The PDK used here is ASAP7 with modified .lib files: the timing, capacitance and power values were changed, while the .lef, .gds and wire RC files are unchanged. All results below are for the modified .lib, and differ from what the original PDK gives.

File: src/rtl/fmap_mem_arb_if.sv
// Bundle of requester-side and memory-side signals for fmap_mem_arb.
//
// Handshake: a requester holds req[i] (with we/addr/wdata valid) for as
// long as it wants the memory port.  gnt[i] is the "ready" half: a beat
// transfers in every cycle where req[i] and gnt[i] are both 1.  Read data
// comes back on the shared rdata bus qualified by rvalid[i] one cycle after
// the read beat.
interface fmap_mem_arb_if #(
    parameter int AW = 16,
    parameter int DW = 16
);
    logic [2:0]      req;
    logic [2:0]      we;
    logic [3*AW-1:0] addr;
    logic [3*DW-1:0] wdata;
    logic [2:0]      gnt;
    logic [2:0]      rvalid;
    logic [DW-1:0]   rdata;
    logic            mem_en;
    logic            mem_we;
    logic [AW-1:0]   mem_addr;
    logic [DW-1:0]   mem_wdata;
    logic [DW-1:0]   mem_rdata;

    // Arbiter side: receives requests, drives grants and the memory command.
    modport slave (
        input  req, we, addr, wdata, mem_rdata,
        output gnt, rvalid, rdata, mem_en, mem_we, mem_addr, mem_wdata
    );

    // Requesters plus memory: drive requests and read data, observe the rest.
    modport master (
        output req, we, addr, wdata, mem_rdata,
        input  gnt, rvalid, rdata, mem_en, mem_we, mem_addr, mem_wdata
    );
endinterface

File: src/rtl/fmap_mem_arb.sv
// fmap_mem_arb: three-way round-robin arbiter (uart, conv, pool) in front of
// a single-port memory.  A granted requester keeps the port for up to
// MAX_BURST beats or until it drops req; every release is followed by at
// least one idle cycle before the next grant.
//
// Optional feature: define FMAP_ARB_STALL_CNT_EN to add per-requester
// saturating stall counters (stall_cnt) with a synchronous clear (stat_clr).
module fmap_mem_arb #(
    parameter int AW        = 16,
    parameter int DW        = 16,
    parameter int MAX_BURST = 16
) (
    input  logic                 clk,
    input  logic                 rst,
    fmap_mem_arb_if.slave        bus,
    output logic                 dbg_state
`ifdef FMAP_ARB_STALL_CNT_EN
    ,
    input  logic                 stat_clr,
    output logic [3*16-1:0]      stall_cnt
`endif
);

    typedef enum logic {
        IDLE = 1'b0,
        BUSY = 1'b1
    } state_t;

    // Beat count at which the current burst is finished.
    localparam logic [7:0] LAST_BEAT = 8'(MAX_BURST - 1);

    state_t     state;
    logic [2:0] gnt_q;
    logic [1:0] owner;
    logic [1:0] last_owner;
    logic [7:0] beat_cnt;
    logic [2:0] rvalid_q;

    logic       beat;
    logic       owner_req;
    logic       owner_we;
    logic [1:0] pick;

    // Successor of requester i in the uart -> conv -> pool -> uart ring.
    function automatic logic [1:0] next_idx(input logic [1:0] i);
        next_idx = (i == 2'd2) ? 2'd0 : i + 2'd1;
    endfunction

    function automatic logic [2:0] onehot(input logic [1:0] i);
        onehot = 3'b001 << i;
    endfunction

    // Request and write-enable of the current owner.
    always_comb begin
        owner_req = 1'b0;
        owner_we  = 1'b0;
        case (owner)
            2'd0: begin
                owner_req = bus.req[0];
                owner_we  = bus.we[0];
            end
            2'd1: begin
                owner_req = bus.req[1];
                owner_we  = bus.we[1];
            end
            2'd2: begin
                owner_req = bus.req[2];
                owner_we  = bus.we[2];
            end
            default: begin
                owner_req = 1'b0;
                owner_we  = 1'b0;
            end
        endcase
    end

    // A beat is a cycle where the registered grant meets a live request;
    // nothing reaches the memory while reset is held.
    assign beat = (|(gnt_q & bus.req)) & ~rst;

    // Round-robin choice: scan starting at the requester after last_owner,
    // so the previous owner is considered last.
    always_comb begin
        logic [1:0] c1;
        logic [1:0] c2;
        c1 = next_idx(last_owner);
        c2 = next_idx(c1);
        if (bus.req[c1]) begin
            pick = c1;
        end else if (bus.req[c2]) begin
            pick = c2;
        end else begin
            pick = last_owner;
        end
    end

    // Memory command mux, driven from the registered owner; zero when idle.
    always_comb begin
        bus.mem_en    = beat;
        bus.mem_we    = 1'b0;
        bus.mem_addr  = '0;
        bus.mem_wdata = '0;
        if (beat) begin
            bus.mem_we = owner_we;
            case (owner)
                2'd0: begin
                    bus.mem_addr  = bus.addr[0 +: AW];
                    bus.mem_wdata = bus.wdata[0 +: DW];
                end
                2'd1: begin
                    bus.mem_addr  = bus.addr[AW +: AW];
                    bus.mem_wdata = bus.wdata[DW +: DW];
                end
                2'd2: begin
                    bus.mem_addr  = bus.addr[2*AW +: AW];
                    bus.mem_wdata = bus.wdata[2*DW +: DW];
                end
                default: begin
                    bus.mem_addr  = '0;
                    bus.mem_wdata = '0;
                end
            endcase
        end
    end

    // Grant FSM: IDLE picks the next owner, BUSY counts beats until the
    // owner lets go or the burst limit is hit.
    always_ff @(posedge clk) begin
        if (rst) begin
            state      <= IDLE;
            gnt_q      <= 3'b000;
            owner      <= 2'd0;
            last_owner <= 2'd2;
            beat_cnt   <= 8'd0;
            rvalid_q   <= 3'b000;
        end else begin
            // Read data returns one cycle after a read beat, including the
            // final beat of a burst.
            rvalid_q <= (beat && !owner_we) ? onehot(owner) : 3'b000;

            case (state)
                IDLE: begin
                    if (|bus.req) begin
                        gnt_q    <= onehot(pick);
                        owner    <= pick;
                        beat_cnt <= 8'd0;
                        state    <= BUSY;
                    end
                end
                BUSY: begin
                    if (!owner_req) begin
                        gnt_q      <= 3'b000;
                        last_owner <= owner;
                        state      <= IDLE;
                    end else begin
                        beat_cnt <= beat_cnt + 8'd1;
                        if (beat_cnt == LAST_BEAT) begin
                            gnt_q      <= 3'b000;
                            last_owner <= owner;
                            state      <= IDLE;
                        end
                    end
                end
                default: begin
                    gnt_q <= 3'b000;
                    state <= IDLE;
                end
            endcase
        end
    end

    assign bus.gnt    = gnt_q;
    assign bus.rvalid = rvalid_q;
    assign bus.rdata  = bus.mem_rdata;
    assign dbg_state  = (state == BUSY);

`ifdef FMAP_ARB_STALL_CNT_EN
    logic [15:0] stall_q [3];

    // Count cycles each requester spends asking without holding the grant.
    always_ff @(posedge clk) begin
        for (int i = 0; i < 3; i++) begin
            if (rst || stat_clr) begin
                stall_q[i] <= 16'd0;
            end else if (bus.req[i] && !gnt_q[i] && stall_q[i] != 16'hFFFF) begin
                stall_q[i] <= stall_q[i] + 16'd1;
            end
        end
    end

    assign stall_cnt = {stall_q[2], stall_q[1], stall_q[0]};
`endif

endmodule

File: src/flat_wrapper.sv
// flat-port wrapper written by rule: the top's interface ports become plain ports
module fmap_mem_arb_flat 
#(
    parameter int AW        = 16,
    parameter int DW        = 16,
    parameter int MAX_BURST = 16
)
  (clk, rst, dbg_state, bus_req, bus_we, bus_addr, bus_wdata, bus_mem_rdata, bus_gnt, bus_rvalid, bus_rdata, bus_mem_en, bus_mem_we, bus_mem_addr, bus_mem_wdata);
  fmap_mem_arb_if #(.AW(AW), .DW(DW)) bus_i ();
  input  logic clk;
  input  logic rst;
  output logic dbg_state;
  input wire logic [$bits(bus_i.req)-1:0] bus_req;
  input wire logic [$bits(bus_i.we)-1:0] bus_we;
  input wire logic [$bits(bus_i.addr)-1:0] bus_addr;
  input wire logic [$bits(bus_i.wdata)-1:0] bus_wdata;
  input wire logic [$bits(bus_i.mem_rdata)-1:0] bus_mem_rdata;
  output wire logic [$bits(bus_i.gnt)-1:0] bus_gnt;
  output wire logic [$bits(bus_i.rvalid)-1:0] bus_rvalid;
  output wire logic [$bits(bus_i.rdata)-1:0] bus_rdata;
  output wire logic [$bits(bus_i.mem_en)-1:0] bus_mem_en;
  output wire logic [$bits(bus_i.mem_we)-1:0] bus_mem_we;
  output wire logic [$bits(bus_i.mem_addr)-1:0] bus_mem_addr;
  output wire logic [$bits(bus_i.mem_wdata)-1:0] bus_mem_wdata;
  assign bus_i.req = bus_req;
  assign bus_i.we = bus_we;
  assign bus_i.addr = bus_addr;
  assign bus_i.wdata = bus_wdata;
  assign bus_i.mem_rdata = bus_mem_rdata;
  assign bus_gnt = bus_i.gnt;
  assign bus_rvalid = bus_i.rvalid;
  assign bus_rdata = bus_i.rdata;
  assign bus_mem_en = bus_i.mem_en;
  assign bus_mem_we = bus_i.mem_we;
  assign bus_mem_addr = bus_i.mem_addr;
  assign bus_mem_wdata = bus_i.mem_wdata;
  fmap_mem_arb #(.AW(AW), .DW(DW), .MAX_BURST(MAX_BURST)) u_core (.clk(clk), .rst(rst), .bus(bus_i), .dbg_state(dbg_state));
endmodule
File: config.mk
export PLATFORM = asap7
export DESIGN_NAME = fmap_mem_arb_flat
export DESIGN_NICKNAME = d
export VERILOG_FILES = /design/src/rtl/fmap_mem_arb_if.sv /design/src/rtl/fmap_mem_arb.sv /design/src/flat_wrapper.sv
export SDC_FILE = /design/constraint.sdc
export NUM_CORES = 1
export LEC_CHECK = 0
export BUFFER_PORTS_ARGS = -buffer_cell BUFx2_ASAP7_75t_R
export CORE_ASPECT_RATIO = 2
export CORE_MARGIN = 3
export CORE_UTILIZATION = 43
export CORNER = TC
export DETAILED_ROUTE_END_ITERATION = 10
export PLACE_DENSITY = 0.86
export SYNTH_ARGS = -nofsm -noshare
export SYNTH_HDL_FRONTEND = slang
export SYNTH_SLANG_ARGS = --single-unit
export TC_NLDM_LIB_FILES = /design/modified/asap7sc7p5t_AO_RVT_TT_nldm_211120.lib /design/modified/asap7sc7p5t_INVBUF_RVT_TT_nldm_220122.lib /design/modified/asap7sc7p5t_OA_RVT_TT_nldm_211120.lib /design/modified/asap7sc7p5t_SIMPLE_RVT_TT_nldm_211120.lib /design/modified/asap7sc7p5t_SEQ_RVT_TT_nldm_220123.lib
File: constraint.sdc
# times in ps, capacitances in fF
create_clock -name clk -period 340 [get_ports clk]
set_input_delay 34 -clock clk [delete_from_list [all_inputs] [get_ports clk]]
set_output_delay 34 -clock clk [all_outputs]
set_load 2 [all_outputs]
File: asap7_excerpts/config.mk
# Some lines of asap7/config.mk
# The design's config.mk overrides what is set with ?=.
export DONT_USE_CELLS          = *x1p*_ASAP7* *xp*_ASAP7*
export DONT_USE_CELLS          += SDF* ICG*
export PLACE_DENSITY ?= 0.60
export MIN_ROUTING_LAYER       ?= M2
export MIN_CLK_ROUTING_LAYER   ?= M4
export MAX_ROUTING_LAYER       ?= M7
File: asap7_excerpts/tech.lef
# Some lines of asap7/lef/asap7_tech_1x_201209.lef
LAYER M1
  TYPE ROUTING ;
  DIRECTION VERTICAL ;
  PITCH 0.036 ;
  WIDTH 0.018 ;
END M1
LAYER M2
  TYPE ROUTING ;
  DIRECTION HORIZONTAL ;
  WIDTH 0.018 ;
  PITCH 0.045 0.036 ;
END M2
LAYER M3
  TYPE ROUTING ;
  DIRECTION VERTICAL ;
  PITCH 0.036 ;
  WIDTH 0.018 ;
END M3
LAYER M4
  TYPE ROUTING ;
  DIRECTION HORIZONTAL ;
  PITCH 0.048 ;
  WIDTH 0.024 ;
END M4
LAYER M5
  TYPE ROUTING ;
  DIRECTION VERTICAL ;
  PITCH 0.048 ;
  WIDTH 0.024 ;
END M5
LAYER M6
  TYPE ROUTING ;
  DIRECTION HORIZONTAL ;
  PITCH 0.064 ;
  WIDTH 0.032 ;
END M6
LAYER M7
  TYPE ROUTING ;
  DIRECTION VERTICAL ;
  PITCH 0.064 ;
  WIDTH 0.032 ;
  TYPE ROUTING ;
  DIRECTION VERTICAL ;
END M7
# Some lines of asap7/lef/asap7sc7p5t_28_R_1x_220121a.lef
SITE asap7sc7p5t
  CLASS CORE ;
  SIZE 0.054 BY 0.270 ;
END asap7sc7p5t
File: asap7_excerpts/setRC.tcl
# Some lines of asap7/setRC.tcl
# kohm/um and fF/um, for estimates until the routed wires are extracted.
set_layer_rc -layer M2 -resistance 4.62311E-02 -capacitance 1.84542E-01
set_layer_rc -layer M3 -resistance 3.63251E-02 -capacitance 1.53955E-01
set_layer_rc -layer M4 -resistance 2.03083E-02 -capacitance 1.89434E-01
set_layer_rc -layer M5 -resistance 1.93005E-02 -capacitance 1.71593E-01
set_layer_rc -layer M6 -resistance 1.18619E-02 -capacitance 1.76146E-01
set_layer_rc -layer M7 -resistance 1.25311E-02 -capacitance 1.47030E-01
set_wire_rc -signal -resistance 3.23151E-02 -capacitance 1.73323E-01
set_wire_rc -clock -resistance 5.13971E-02 -capacitance 1.44549E-01
File: asap7_excerpts/modified/cells.lib
/* Modified .lib (not the original ASAP7 values) */
/* Excerpt of the modified library that the flow read. Cells: for some kinds of gate, the type with
   the most instances after synthesis of the first run. Some cells of the worst setup path after
   synthesis of the first run are included. Delay tables are given for some arcs of that path, cut
   to the rows and columns near its slews and loads. Of an arc's conditions, only those that set its
   delay on the path are kept. The other tables are samples, cut to their first index points. All
   files have the units and conditions of the first. Everything else is left out. */
/* /design/modified/asap7sc7p5t_AO_RVT_TT_nldm_211120.lib (modified) */
library (asap7sc7p5t_AO_RVT_TT_nldm_211120) {
  delay_model : table_lookup;
  capacitive_load_unit (1,ff);
  leakage_power_unit : "1pW";
  time_unit : "1ps";
  voltage_unit : "1V";
  nom_voltage : 0.7;
  lu_table_template (delay_template_7x7_x1) {
    variable_1 : input_net_transition;
    variable_2 : total_output_net_capacitance;
  }
  power_lut_template (power_template_7x7_x1) {
    variable_1 : input_transition_time;
    variable_2 : total_output_net_capacitance;
  }
  cell (AO21x1_ASAP7_75t_R) {
    area : 0.08748;
    leakage_power () {
      value : 253.586;
    }
    pin (Y) {
      direction : output;
      function : "(A1 * A2) + (B)";
      timing () {
        related_pin : "B";
        timing_sense : positive_unate;
        timing_type : combinational;
        when : "(!A1 * A2)";
        cell_fall (delay_template_7x7_x1) {
          index_1 ("5, 10");
          index_2 ("0.72, 1.44, 2.88");
          values ( \
            "22.0586, 25.2929, 30.8756", \
            "23.3819, 26.6165, 32.1958" \
          );
        }
      }
      internal_power () {
        related_pin : "B";
        when : "(!A1 * !A2)";
        rise_power (power_template_7x7_x1) {
          index_1 ("5, 10, 20");
          index_2 ("0.72, 1.44, 2.88");
          values ( \
            "0.082879, 0.0862033, 0.0889249", \
            "0.0794678, 0.0826043, 0.085426", \
            "0.0761255, 0.078769, 0.0823296" \
          );
        }
      }
    }
    pin (A1) {
      direction : input;
      capacitance : 0.517103;
      rise_capacitance : 0.517103;
      fall_capacitance : 0.509155;
    }
    pin (A2) {
      direction : input;
      capacitance : 0.530119;
      rise_capacitance : 0.530119;
      fall_capacitance : 0.529737;
    }
    pin (B) {
      direction : input;
      capacitance : 0.530785;
      rise_capacitance : 0.524994;
      fall_capacitance : 0.530785;
    }
  }
}
/* /design/modified/asap7sc7p5t_INVBUF_RVT_TT_nldm_220122.lib (modified) */
library (asap7sc7p5t_INVBUF_RVT_TT_nldm_211120) {
  lu_table_template (delay_template_7x7_x1) {
    variable_1 : input_net_transition;
    variable_2 : total_output_net_capacitance;
  }
  cell (BUFx2_ASAP7_75t_R) {
    area : 0.0729;
    leakage_power () {
      value : 215.553;
    }
    pin (Y) {
      direction : output;
      function : "A";
      timing () {
        related_pin : "A";
        timing_sense : positive_unate;
        timing_type : combinational;
        cell_fall (delay_template_7x7_x1) {
          index_1 ("5, 10, 20");
          index_2 ("5.76, 11.52");
          values ( \
            "28.3873, 38.6462", \
            "30.1974, 40.4568", \
            "33.9364, 44.304" \
          );
        }
      }
    }
    pin (A) {
      direction : input;
      capacitance : 0.486194;
      rise_capacitance : 0.486194;
      fall_capacitance : 0.486149;
    }
  }
  cell (BUFx3_ASAP7_75t_R) {
    area : 0.08748;
    pin (Y) {
      direction : output;
      function : "A";
      timing () {
        related_pin : "A";
        timing_sense : positive_unate;
        timing_type : combinational;
        cell_fall (delay_template_7x7_x1) {
          index_1 ("20, 40, 80");
          index_2 ("2.88, 5.76, 11.52, 23.04");
          values ( \
            "25.6906, 29.6512, 36.5447, 49.9915", \
            "32.3911, 36.483, 43.5822, 56.9023", \
            "41.6661, 45.9967, 53.3388, 66.7895" \
          );
        }
      }
    }
    pin (A) {
      direction : input;
      capacitance : 0.572927;
      rise_capacitance : 0.572927;
      fall_capacitance : 0.572905;
    }
  }
  cell (BUFx6f_ASAP7_75t_R) {
    area : 0.1458;
    pin (Y) {
      direction : output;
      function : "A";
      timing () {
        related_pin : "A";
        timing_sense : positive_unate;
        timing_type : combinational;
        cell_fall (delay_template_7x7_x1) {
          index_1 ("20, 40");
          index_2 ("2.88, 5.76, 11.52");
          values ( \
            "22.536, 24.8876, 28.8815", \
            "28.9101, 31.3784, 35.5111" \
          );
        }
      }
    }
    pin (A) {
      direction : input;
      capacitance : 1.09461;
      rise_capacitance : 1.09354;
      fall_capacitance : 1.09461;
    }
  }
  cell (INVx1_ASAP7_75t_R) {
    area : 0.04374;
    leakage_power () {
      value : 90.0395;
    }
    pin (Y) {
      direction : output;
      function : "!A";
      timing () {
        related_pin : "A";
        timing_sense : negative_unate;
        timing_type : combinational;
        cell_rise (delay_template_7x7_x1) {
          index_1 ("5, 10, 20");
          index_2 ("0.72, 1.44, 2.88");
          values ( \
            "9.60094, 13.6793, 21.6499", \
            "12.0921, 16.1461, 24.0649", \
            "16.1145, 21.2234, 29.4188" \
          );
        }
      }
    }
    pin (A) {
      direction : input;
      capacitance : 0.626127;
      rise_capacitance : 0.626127;
      fall_capacitance : 0.625843;
    }
  }
}
/* /design/modified/asap7sc7p5t_OA_RVT_TT_nldm_211120.lib (modified) */
library (asap7sc7p5t_OA_RVT_TT_nldm_211120) {
  lu_table_template (delay_template_7x7_x1) {
    variable_1 : input_net_transition;
    variable_2 : total_output_net_capacitance;
  }
  cell (OA211x2_ASAP7_75t_R) {
    area : 0.11664;
    leakage_power () {
      value : 237.669;
    }
    pin (Y) {
      direction : output;
      function : "(A1 * B * C) + (A2 * B * C)";
      timing () {
        related_pin : "A1";
        timing_sense : positive_unate;
        timing_type : combinational;
        cell_rise (delay_template_7x7_x1) {
          index_1 ("5, 10, 20");
          index_2 ("1.44, 2.88, 5.76");
          values ( \
            "21.6208, 25.0617, 30.8065", \
            "22.7789, 26.224, 31.9621", \
            "25.3226, 28.7553, 34.4764" \
          );
        }
      }
    }
    pin (A1) {
      direction : input;
      capacitance : 0.541782;
      rise_capacitance : 0.536267;
      fall_capacitance : 0.541782;
    }
    pin (A2) {
      direction : input;
      capacitance : 0.573768;
      rise_capacitance : 0.573483;
      fall_capacitance : 0.573768;
    }
    pin (B) {
      direction : input;
      capacitance : 0.437131;
      rise_capacitance : 0.437131;
      fall_capacitance : 0.430179;
    }
    pin (C) {
      direction : input;
      capacitance : 0.448944;
      rise_capacitance : 0.448944;
      fall_capacitance : 0.4394;
    }
  }
}
/* /design/modified/asap7sc7p5t_SIMPLE_RVT_TT_nldm_211120.lib (modified) */
library (asap7sc7p5t_SIMPLE_RVT_TT_nldm_211120) {
  lu_table_template (delay_template_7x7_x1) {
    variable_1 : input_net_transition;
    variable_2 : total_output_net_capacitance;
  }
  power_lut_template (power_template_7x7_x1) {
    variable_1 : input_transition_time;
    variable_2 : total_output_net_capacitance;
  }
  cell (AND2x2_ASAP7_75t_R) {
    area : 0.08748;
    leakage_power () {
      value : 259.13;
    }
    pin (Y) {
      direction : output;
      function : "(A * B)";
      timing () {
        related_pin : "A";
        timing_sense : positive_unate;
        timing_type : combinational;
        cell_fall (delay_template_7x7_x1) {
          index_1 ("20, 40");
          index_2 ("1.44, 2.88");
          values ( \
            "21.0983, 23.6811", \
            "26.61, 29.2672" \
          );
        }
      }
      internal_power () {
        related_pin : "B";
        rise_power (power_template_7x7_x1) {
          index_1 ("5, 10, 20");
          index_2 ("1.44, 2.88");
          values ( \
            "0.155836, 0.162891", \
            "0.152826, 0.159804", \
            "0.147404, 0.151454" \
          );
        }
      }
    }
    pin (A) {
      direction : input;
      capacitance : 0.657323;
      rise_capacitance : 0.657323;
      fall_capacitance : 0.63934;
    }
    pin (B) {
      direction : input;
      capacitance : 0.715798;
      rise_capacitance : 0.715394;
      fall_capacitance : 0.715798;
    }
  }
  cell (NAND2x1_ASAP7_75t_R) {
    area : 0.08748;
    leakage_power () {
      value : 144.152;
    }
    pin (Y) {
      direction : output;
      function : "(!A) + (!B)";
      timing () {
        related_pin : "A";
        timing_sense : negative_unate;
        timing_type : combinational;
        cell_rise (delay_template_7x7_x1) {
          index_1 ("5, 10, 20");
          index_2 ("0.72, 1.44");
          values ( \
            "10.4809, 13.4747", \
            "12.2134, 15.3055", \
            "15.9082, 18.942" \
          );
        }
      }
    }
    pin (A) {
      direction : input;
      capacitance : 1.16842;
      rise_capacitance : 1.16842;
      fall_capacitance : 1.12569;
    }
    pin (B) {
      direction : input;
      capacitance : 1.16859;
      rise_capacitance : 1.16683;
      fall_capacitance : 1.16859;
    }
  }
  cell (NOR2x1_ASAP7_75t_R) {
    area : 0.08748;
    leakage_power () {
      value : 160.843;
    }
    pin (Y) {
      direction : output;
      function : "(!A * !B)";
      timing () {
        related_pin : "A";
        timing_sense : negative_unate;
        timing_type : combinational;
        cell_rise (delay_template_7x7_x1) {
          index_1 ("5, 10");
          index_2 ("0.72, 1.44, 2.88");
          values ( \
            "12.155, 15.8294, 23.068", \
            "14.1242, 17.8276, 25.1039" \
          );
        }
      }
    }
    pin (A) {
      direction : input;
      capacitance : 1.3218;
      rise_capacitance : 1.27214;
      fall_capacitance : 1.3218;
    }
    pin (B) {
      direction : input;
      capacitance : 1.34268;
      rise_capacitance : 1.34268;
      fall_capacitance : 1.33942;
    }
  }
  cell (OR3x1_ASAP7_75t_R) {
    area : 0.08748;
    leakage_power () {
      value : 162.998;
    }
    pin (Y) {
      direction : output;
      function : "(A) + (B) + (C)";
      timing () {
        related_pin : "A";
        timing_sense : positive_unate;
        timing_type : combinational;
        cell_rise (delay_template_7x7_x1) {
          index_1 ("5, 10, 20");
          index_2 ("0.72, 1.44");
          values ( \
            "12.9056, 15.874", \
            "14.531, 17.4939", \
            "17.3197, 20.2898" \
          );
        }
      }
    }
    pin (A) {
      direction : input;
      capacitance : 0.768962;
      rise_capacitance : 0.768962;
      fall_capacitance : 0.766236;
    }
    pin (B) {
      direction : input;
      capacitance : 0.718981;
      rise_capacitance : 0.704266;
      fall_capacitance : 0.718981;
    }
    pin (C) {
      direction : input;
      capacitance : 0.719352;
      rise_capacitance : 0.703265;
      fall_capacitance : 0.719352;
    }
  }
  cell (XNOR2x2_ASAP7_75t_R) {
    area : 0.16038;
    leakage_power () {
      value : 376.094;
    }
    pin (Y) {
      direction : output;
      function : "(A * B) + (!A * !B)";
      timing () {
        related_pin : "A";
        timing_sense : positive_unate;
        timing_type : combinational;
        when : "B";
        cell_rise (delay_template_7x7_x1) {
          index_1 ("5, 10, 20");
          index_2 ("1.44, 2.88, 5.76");
          values ( \
            "27.2598, 31.8603, 39.7608", \
            "28.6971, 33.297, 41.199", \
            "31.4956, 36.0803, 43.9529" \
          );
        }
      }
    }
    pin (A) {
      direction : input;
      capacitance : 0.962928;
      rise_capacitance : 0.958709;
      fall_capacitance : 0.962928;
    }
    pin (B) {
      direction : input;
      capacitance : 0.930945;
      rise_capacitance : 0.930945;
      fall_capacitance : 0.827412;
    }
  }
}
/* /design/modified/asap7sc7p5t_SEQ_RVT_TT_nldm_220123.lib (modified) */
library (asap7sc7p5t_SEQ_RVT_TT_nldm_220123) {
  lu_table_template (delay_template_7x7) {
    variable_1 : input_net_transition;
    variable_2 : total_output_net_capacitance;
  }
  power_lut_template (passive_power_template_7x1) {
    variable_1 : input_transition_time;
  }
  cell (DFFHQNx1_ASAP7_75t_R) {
    area : 0.2916;
    leakage_power () {
      value : 289.469;
    }
    pin (QN) {
      direction : output;
      function : "IQN";
      timing () {
        related_pin : "CLK";
        timing_sense : non_unate;
        timing_type : rising_edge;
        cell_fall (delay_template_7x7) {
          index_1 ("5, 10");
          index_2 ("0.72, 1.44");
          values ( \
            "46.7584, 52.148", \
            "48.5494, 53.9375" \
          );
        }
      }
    }
    pin (CLK) {
      direction : input;
      capacitance : 0.493725;
      rise_capacitance : 0.493446;
      fall_capacitance : 0.493725;
      internal_power () {
        when : "(!D * !QN)";
        fall_power (passive_power_template_7x1) {
          index_1 ("5, 10, 20");
          values ( \
            "0.568099, 0.564701, 0.558861" \
          );
        }
      }
    }
    pin (D) {
      direction : input;
      capacitance : 0.581175;
      rise_capacitance : 0.581175;
      fall_capacitance : 0.577934;
    }
    ff (IQN,IQNN) {
      clocked_on : "CLK";
      next_state : "!D";
    }
  }
}
# results with the modified .lib
# Word-level counts from Yosys, hierarchy flattened
# Index checks and enable logic that the tools add are counted.
classes:
  mux: 28
  shifts: 2
  n_addsub: 3
  magnitude_cmp: 2
  n_bitwise: 5
  n_eq_ne: 9
  n_reduce_logical: 10
ops:
  columns: ["operator", "count"]
  rows:
  - ["$pmux 16 s3", 2]
  - ["$mux 16", 2]
  - ["$mux 8", 2]
  - ["$pmux 8 s2", 1]
  - ["$mux 2", 6]
  - ["$mux 3", 3]
  - ["$add 8x1->8 const B", 1]
  - ["$eq 8x4->1 const B", 1]
  - ["$reduce_and 2->1", 4]
  - ["$eq 2x2->1 const B", 3]
  - ["$lt 2x3->1 const B", 2]
  - ["$mux 1", 6]
  - ["$pmux 1 s3", 2]
  - ["$pmux 3 s2", 1]
  - ["$reduce_or 3->1", 2]
  - ["$shl 1x2->3 const A", 2]
  - ["$add 2x1->2 const B", 2]
  - ["$bmux 1 s2", 2]
  - ["$ne 2x2->1 const B", 2]
  - ["$and 3x3->3", 1]
  - ["$ne 3x3->1 const B", 1]
  - ["$not 1->1", 3]
  - ["$eq 2x1->1 const B", 1]
  - ["$logic_not 2->1", 1]
  - ["6 further kinds", 6]
word_totals:
  wordCells: 65
  out_inout_bits: 57
  input_bits: 120
  register_bits: 19

# Depth between registers and ports, before layout
# Gate-level depths: netlist of the first run.
depth:
  word_depth: 11
  ltp_mapped: 7
  ltp_nobuf: 5

# Worst setup path before layout of the first run
# No wires, ideal clock.
synth_path:
  path_kind: "reg-to-output"
  from: "register u_core.owner[0]"
  to: "output bus_mem_addr[10]"
  path_buffers: 3
  required_time_ps: 306.0
  t_arrival_ps: 225.3
  path_stages_with_launch: 8
  slack_ps: 80.7
  path_cell_list: "DFFHQNx1 BUFx6f BUFx2 BUFx3 AND2x2 AO21x1 AO22x1 AND2x2"
synth_via:
  elab_chain_len: 3
  elab_cells_between_ends: 5
  classes_between: "2 x eq/ne; 2 x mux; 1 x reduce/logical"
synth_lines:
  columns: ["item", "line", "text"]
  rows:
  - ["start, declared", "fmap_mem_arb.sv:34", "logic [1:0] owner;"]
  - ["start signal, assigned", "fmap_mem_arb.sv:145", "owner <= pick;"]
  - ["$eq 2x2->1 (tied with other cells)", "fmap_mem_arb.sv:105", "case (owner)"]
  - ["$pmux 16 s3 (*)", "fmap_mem_arb.sv:105", null]
  - ["$mux 16 (*)", "fmap_mem_arb.sv:103", "if (beat) begin"]
  - ["end, declared", "flat_wrapper.sv:23", "output wire logic [$bits(bus_i.mem_addr)-1:0] bus_mem_addr;"]
# Mark *: on every way between the ends. The rest lies on a longest branch, timed or not.

# Final worst setup path of the first run
layout_path:
  from: "register u_core.owner[0]"
  to: "output bus_mem_addr[7]"
# Same word-level chain as after synthesis.

# Use of the excerpt's cells after synthesis of the first run
synth_cells_by_type:
  columns: ["cell_type", "count", "total_area_um2"]
  rows:
  - ["AND2x2", 79, 6.911]
  - ["AO21x1", 36, 3.149]
  - ["BUFx2", 32, 2.333]
  - ["INVx1", 21, 0.919]
  - ["DFFHQNx1", 19, 5.540]
  - ["XNOR2x2", 6, 0.962]
  - ["NAND2x1", 6, 0.525]
  - ["BUFx3", 5, 0.437]
  - ["NOR2x1", 5, 0.437]
  - ["OR3x1", 5, 0.437]
  - ["OA211x2", 4, 0.467]
  - ["BUFx6f", 2, 0.292]
  - ["types not in the excerpt (16)", 66, 8.019]
  - ["all cells", 286, 30.428]

# Worst setup path after synthesis of the first run, arc by arc
# No wires, ideal clock.
synth_path_start:
  path_kind: "reg-to-output"
  launch_clock_arrival_ps: 0.0
synth_path_arcs:
  columns: ["cell_type", "pins", "edge_in_out", "input_slew_ps", "load_fF", "arc_delay_ps", "t_out_ps"]
  rows:
  - ["DFFHQNx1", "CLK->QN", "rise->fall", 0.0, 1.09, 47.8, 47.8]
  - ["BUFx6f", "A->Y", "fall->fall", 22.6, 5.04, 25.1, 72.9]
  - ["BUFx2", "A->Y", "fall->fall", 11.3, 6.43, 31.9, 104.8]
  - ["BUFx3", "A->Y", "fall->fall", 27.4, 7.07, 33.8, 138.6]
  - ["AND2x2", "A->Y", "fall->fall", 21.9, 0.53, 20.0, 158.6]
  - ["AO21x1", "B->Y", "fall->fall", 6.0, 0.36, 20.7, 179.3]
  - ["AO22x1", "B1->Y", "fall->fall", 8.3, 0.72, 27.2, 206.5]
  - ["AND2x2", "B->Y", "fall->fall", 12.0, 2.00, 18.8, 225.3]
synth_capture:
  t_arrival_ps: 225.3
  required_time_ps: 306.0
  slack_ps: 80.7

# results with the modified .lib
==> reports/summary.txt, run 1 <==
Status -> completed
Fillcell total -> 376
Chip Height -> 17.90 µm
HPWL Detailed -> 1013 µm
Initial drt markers -> 89
CTS buffer count -> 3
Deepest clock path buffer count -> 2
H-Tree Depth -> 1
FF+latch count, synth -> 19
Core Box Area -> 68.34 µm²
Top FF cell, synth -> DFFHQNx1
Worst EP required -> 306 ps
Post-synth top area share -> 22.71%
DR vias/cell -> 6.293
Synth unique cells -> 28
Max Slew Vio Count -> 0
CTS tree -> built
RSZ-0062 raised after global routing -> no
Gate Count Post-Synth -> 286
Power per Cell Area -> 5800 nW/µm²
Area share of fa/ha/maj cells after synthesis -> 0%
Vias -> 3090
WL/cell -> 2.389 µm
Synthesized area -> 30.43 µm²
Placer Congestion -> 0.5346
Post-synth top area cell -> AND2x2
Min-Delay Path Depth -> 3
Die area -> 213.8 µm²
DR pass1 iterations -> 4
Syn Area/Cell -> 0.1064 µm²
Worst EP arrival -> 293 ps
Final setup viols -> 0
Clock skew -> 2.889 ps
Global-route wire length before repair -> 1669 µm
Die X -> 11.95 µm
Clk pin slew, worst setup/hold paths -> 25 ps
FP Rows -> 43
IO buf count -> 144
VDD IR max -> 3.231 mV
Ranking of synthesized cells by area -> AND2x2, DFFHQNx1, AO22x1
Initial Util -> 44.53%
Slew headroom -> 71.01%
Detail Route Antenna Nets -> 0
Startpoint Class -> flop
Synth Warn # -> 1
CTS root buffer -> BUFx4
Largest net degree at the start of global routing -> 38
IO Count -> 177
Share of layout cells above drive strength 1 -> 63.46%
Lkg Pwr -> 0.06248 µW
Final setup margin -> 13.43 ps
Crit path kind -> reg -> out
Sum Neg Setup Slack -> 0 ps
Total grt overflow -> 0
Max Cap Violations -> 0
Main combinational cell family by area after synthesis -> simple AND/OR/NAND/NOR gates
XOR/XNOR Fraction of Synth Area -> 3.162%
Final Hold Viols -> 0
Most frequent cells after synthesis -> AND2x2, AO21x1, AO22x1
Syn_nets -> 406
Worst-margin pin slew -> 92.78 ps
Sequential-to-total area share from yosys stat -> 18.21%
Final Cycle Share -> 96.05%
Fmax -> 3.062 GHz
Global Route Usage Sum -> 6.239%
Setup WS pre-CTS -> 36.94 ps
Min-Delay Path Class -> in -> reg
Vias in the first global route -> 3081
Tmin final -> 326.6 ps
Simple-gate share of the synthesized area -> 33.68%
Worst setup EP type -> primary output
DRT Wirelength -> 1173 µm
Post-synth ARST share -> 0%
CTS Sinks -> 19
Reg2reg path depth -> 7
Count leader, synth -> AND2x2
P&R area growth vs syn -> 37.47%
N_diodes -> 0
Crit-path max FO -> 15
Final #Nets -> 526
DRC viols -> 0
Compound-cell area share of the yosys netlist -> 31.67%
Worst skew pair latency -> 56 ps
[final timing paths]
kind	startpoint	end	slack (ps)
setup reg to reg	u_core.owner[0]	u_core.beat_cnt[1]	25
hold reg to reg	u_core.bus.gnt[2]	u_core.bus.gnt[2]	70
setup / recovery	u_core.owner[0]	bus_mem_addr[7]	13
hold / removal	bus_we[2]	u_core.bus.rvalid[2]	1
[worst max-delay path, cell delays in order (launching register included)]
cell and delay (ps):
DFFHQNx2 77, BUFx3 43, AND2x2 24, AO21x1 21
AO22x1 29, AND2x2 17, BUFx2 23
[stage by stage]
stage	area (µm²)	total power (µW)	util [%]	hold WS [ps]	instances
after CTS	41.70	241.4	61.02	0.8613	491
after floorplan	30.43	180.9	-	29.89	286
final	41.83	242.6	61.21	0.9773	491
after detailed placement	41.06	207.6	60.08	58.18	484
after global routing	41.83	250.8	61.21	1.792	491
after global placement	41.06	205.4	60.08	57.97	484
[sequential cells by signal, summed over array words and instances (netlist names)]
name,cells
u_core.bus.gnt,3
u_core.owner,2
u_core.dbg_state,1
u_core.beat_cnt,8
u_core.last_owner,2
u_core.bus.rvalid,3
[cell families (layout without fill, tap and decap cells)]
family / count (synthesis) / count (layout)
xor+xnor: 6 / 6
flops: 19 / 19
compound gates: 85 / 85
simple gates: 115 / 115
buf+inv: 61 / 180
[layout make-up]
| cell class | count | area (µm²) | share of cell area [%] |
|---|---|---|---|
| well taps | 86 | 2.508 | 5.995 |
| multi-input cells | 206 | 20.97 | 50.12 |
| clock inverters | 1 | 0.05832 | 0.1394 |
| flip-flops and latches | 19 | 5.570 | 13.31 |
| inverters | 22 | 1.006 | 2.405 |
| repair buffers | 154 | 11.42 | 27.29 |
| clock buffers | 3 | 0.3062 | 0.7320 |
[report_power, final]
group | total, µW | internal [µW] | switching, µW | leakage, µW
logic | 129 | 63.8 | 65.6 | 0.0564
registers | 77.7 | 72.0 | 5.71 | 0.00543
clock network | 35.4 | 12.9 | 22.6 | 0.000656
total | 243 | 149 | 93.9 | 0.0625
[metal layers]
metal	part of all wire (%)	global-route usage (%)	wire [µm]	vias to the layer above
M6	0.085	0.1169	1	12
M7	0	0	0	-
M2	27	10.03	318	1478
M4	15	3.870	179	138
M5	19	6.633	222	22
M1	-	-	-	1207
M3	38	10.66	450	233
[cell usage in the layout (no fill, tap or decap), types with 3 or more instances in the layout]
cell      count
AO21x1       36
OR3x1         5
NOR2x1        5
AO22x1       33
INVx2         4
INVx1        19
AND3x1        7
DFFHQNx1     17
AND4x1        8
BUFx2       145
OA211x2       4
AND2x2       77
BUFx4         3
OR4x1         3
XNOR2x2       6
BUFx3         8
NAND2x1       6
[repair_timing]
item                                    CTS  global route
hold buffers                              1             0
endpoints found under the hold margin     1             0
resized for setup                         2             3
setup buffers                             2             0
endpoints found under the setup margin   33            33
(Power assumes the default switching activity.)
==> run 2, diff against run 1 <==
MAX_ROUTING_LAYER = M5   (was not set)
# results with the modified .lib
==> run 2 against run 1 <==
Effect of this change: die area is the same; sequential power is essentially flat; routed wire length grew 0.34%; via count shrank 2.7%; power grew 0.16%; combinational power is essentially flat; register-to-register slack gained 26 ps; non-clock buffer count grew 1; global-route usage grew 1.9 points; utilization grew 0.13 points; critical path type unchanged; largest cell class unchanged.
==> reports/summary.txt, run 2 (same netlist as run 1, synthesis figures left out) <==
Status -> completed
Min-Delay Path Class -> in -> reg
Deepest clock path buffer count -> 2
R2R setup slack -> 51 ps
Global-route wire length before repair -> 1663 µm
Die area -> 213.8 µm²
Sequential power share -> 32.1%
FP Rows -> 43
Worst skew pair latency -> 56 ps
Lkg Pwr -> 0.06271 µW
Most frequent cells in the layout -> BUFx2, AND2x2, AO21x1
M4 Routed Length -> 130 µm
Internal power -> 149.1 µW
Slew headroom -> 70.63%
Share of layout cells above drive strength 1 -> 63.55%
Largest Register -> u_core.beat_cnt
Crit path kind -> reg -> out
HPWL Detailed -> 1025 µm
Vias in the first global route -> 2970
Sw frac -> 38.63%
Core Box Area -> 68.34 µm²
NetSw -> 93.88 µW
Vias -> 3008
Tmin final -> 330.5 ps
Total grt overflow -> 0
Fmax -> 3.026 GHz
Max reg flops -> 8
IO buf count -> 144
Worst EP required -> 306 ps
Largest net degree at the start of global routing -> 38
Final setup margin -> 9.528 ps
Combinational share of power -> 53.3%
IO Count -> 177
DR pass1 iterations -> 4
Setup WS pre-CTS -> 42.97 ps
Chip Height -> 17.90 µm
Clk pin slew, worst setup/hold paths -> 25 ps
CTS root buffer -> BUFx4
Global Route Usage Sum -> 8.130%
CTS Sinks -> 19
CTS tree -> built
WL/cell -> 2.392 µm
Final Hold Viols -> 0
Sum Neg Setup Slack -> 0 ps
DRC viols -> 0
Max Slew Vio Count -> 0
M2 wire length -> 363 µm
Fin util -> 61.34%
Placer Congestion -> 0.5636
Crit-path max FO -> 14
Startpoint Class -> flop
Final setup viols -> 0
Worst setup EP type -> primary output
DR vias/cell -> 6.114
N_diodes -> 0
Power per Cell Area -> 5798 nW/µm²
Max Cap Violations -> 0
Clock skew -> 2.496 ps
Initial Util -> 44.53%
Die X -> 11.95 µm
Final #Nets -> 527
Clk network pwr share -> 14.6%
RSZ-0062 raised after global routing -> no
P&R area growth vs syn -> 37.76%
Worst-margin pin slew -> 93.97 ps
Detail Route Antenna Nets -> 0
Initial drt markers -> 74
CTS buffer count -> 3
VDD IR max -> 3.692 mV
Worst EP arrival -> 296 ps
H-Tree Depth -> 1
Final Cycle Share -> 97.20%
Most common cell after layout, fill and taps aside -> BUFx2
M3 WL -> 505 µm
DRT Wirelength -> 1177 µm
==> run 2: layer usage <==
layer  global-route usage [%]  part of all wire (%)  up-vias
M1                          -                     -     1209
M2                      10.99                    31     1463
M3                      12.08                    43      217
M4                      2.318                    11      119
M5                      5.248                    15        0
M6                          -                     0        0
M7                          -                     0        -
==> run 2: worst max-delay path: stages (launching register included) <==
cell and delay (ps):
DFFHQNx2 81, BUFx3 42, AND2x2 24, AO21x1 22
AO22x1 28, AND2x2 17, BUFx2 23
==> run 2: path summary, 6_finish.rpt <==
check | start | to | cells after the start
worst max-delay path | u_core.owner[0] | bus_mem_addr[14] | 6
worst min-delay path | bus_we[2] | u_core.bus.rvalid[2] | 3
worst max register to register | u_core.dbg_state | u_core.beat_cnt[6] | 5
worst min register to register | u_core.bus.gnt[2] | u_core.bus.gnt[2] | 2
==> run 2: final cells by class <==
cell class	count	area [µm²]
clock buffer	3	0.3062
clock inverter	1	0.05832
fill	403	26.42
inverter	22	1.006
multi-input combinational	206	20.97
sequential	19	5.570
tap	86	2.508
timing repair buffer	155	11.50
==> run 2: power by group through the flow <==
stage	sequential, µW	clock (µW)	combinational [µW]
2_1_floorplan	77.4	0	103
4_1_cts	77.9	35.0	129
3_3_place_gp	81.1	0	124
3_5_place_dp	81.2	0	126
5_1_grt	78.4	37.6	136
6_report	78.0	35.6	130
==> run 2: per-stage QoR <==
stage          total power [µW]  cells  hold WS (ps)  instance area [µm²]
5_1_grt                   252.0    492        0.2619                41.92
2_1_floorplan             180.9    286         29.89                30.43
3_3_place_gp              205.4    484         57.71                41.06
6_report                  243.0    492       0.03143                41.92
4_1_cts                   242.2    492        0.5405                41.80
3_5_place_dp              207.6    484         58.94                41.06
==> run 2: timing repair <==
item / 4_1_cts / 5_1_grt
setup endpoints to repair: 33 / 33
setup buffers: 3 / 0
resized for setup: 3 / 2
endpoints found under the hold margin: 1 / 0
hold buffers: 1 / 0
pin swaps: 0 / 0
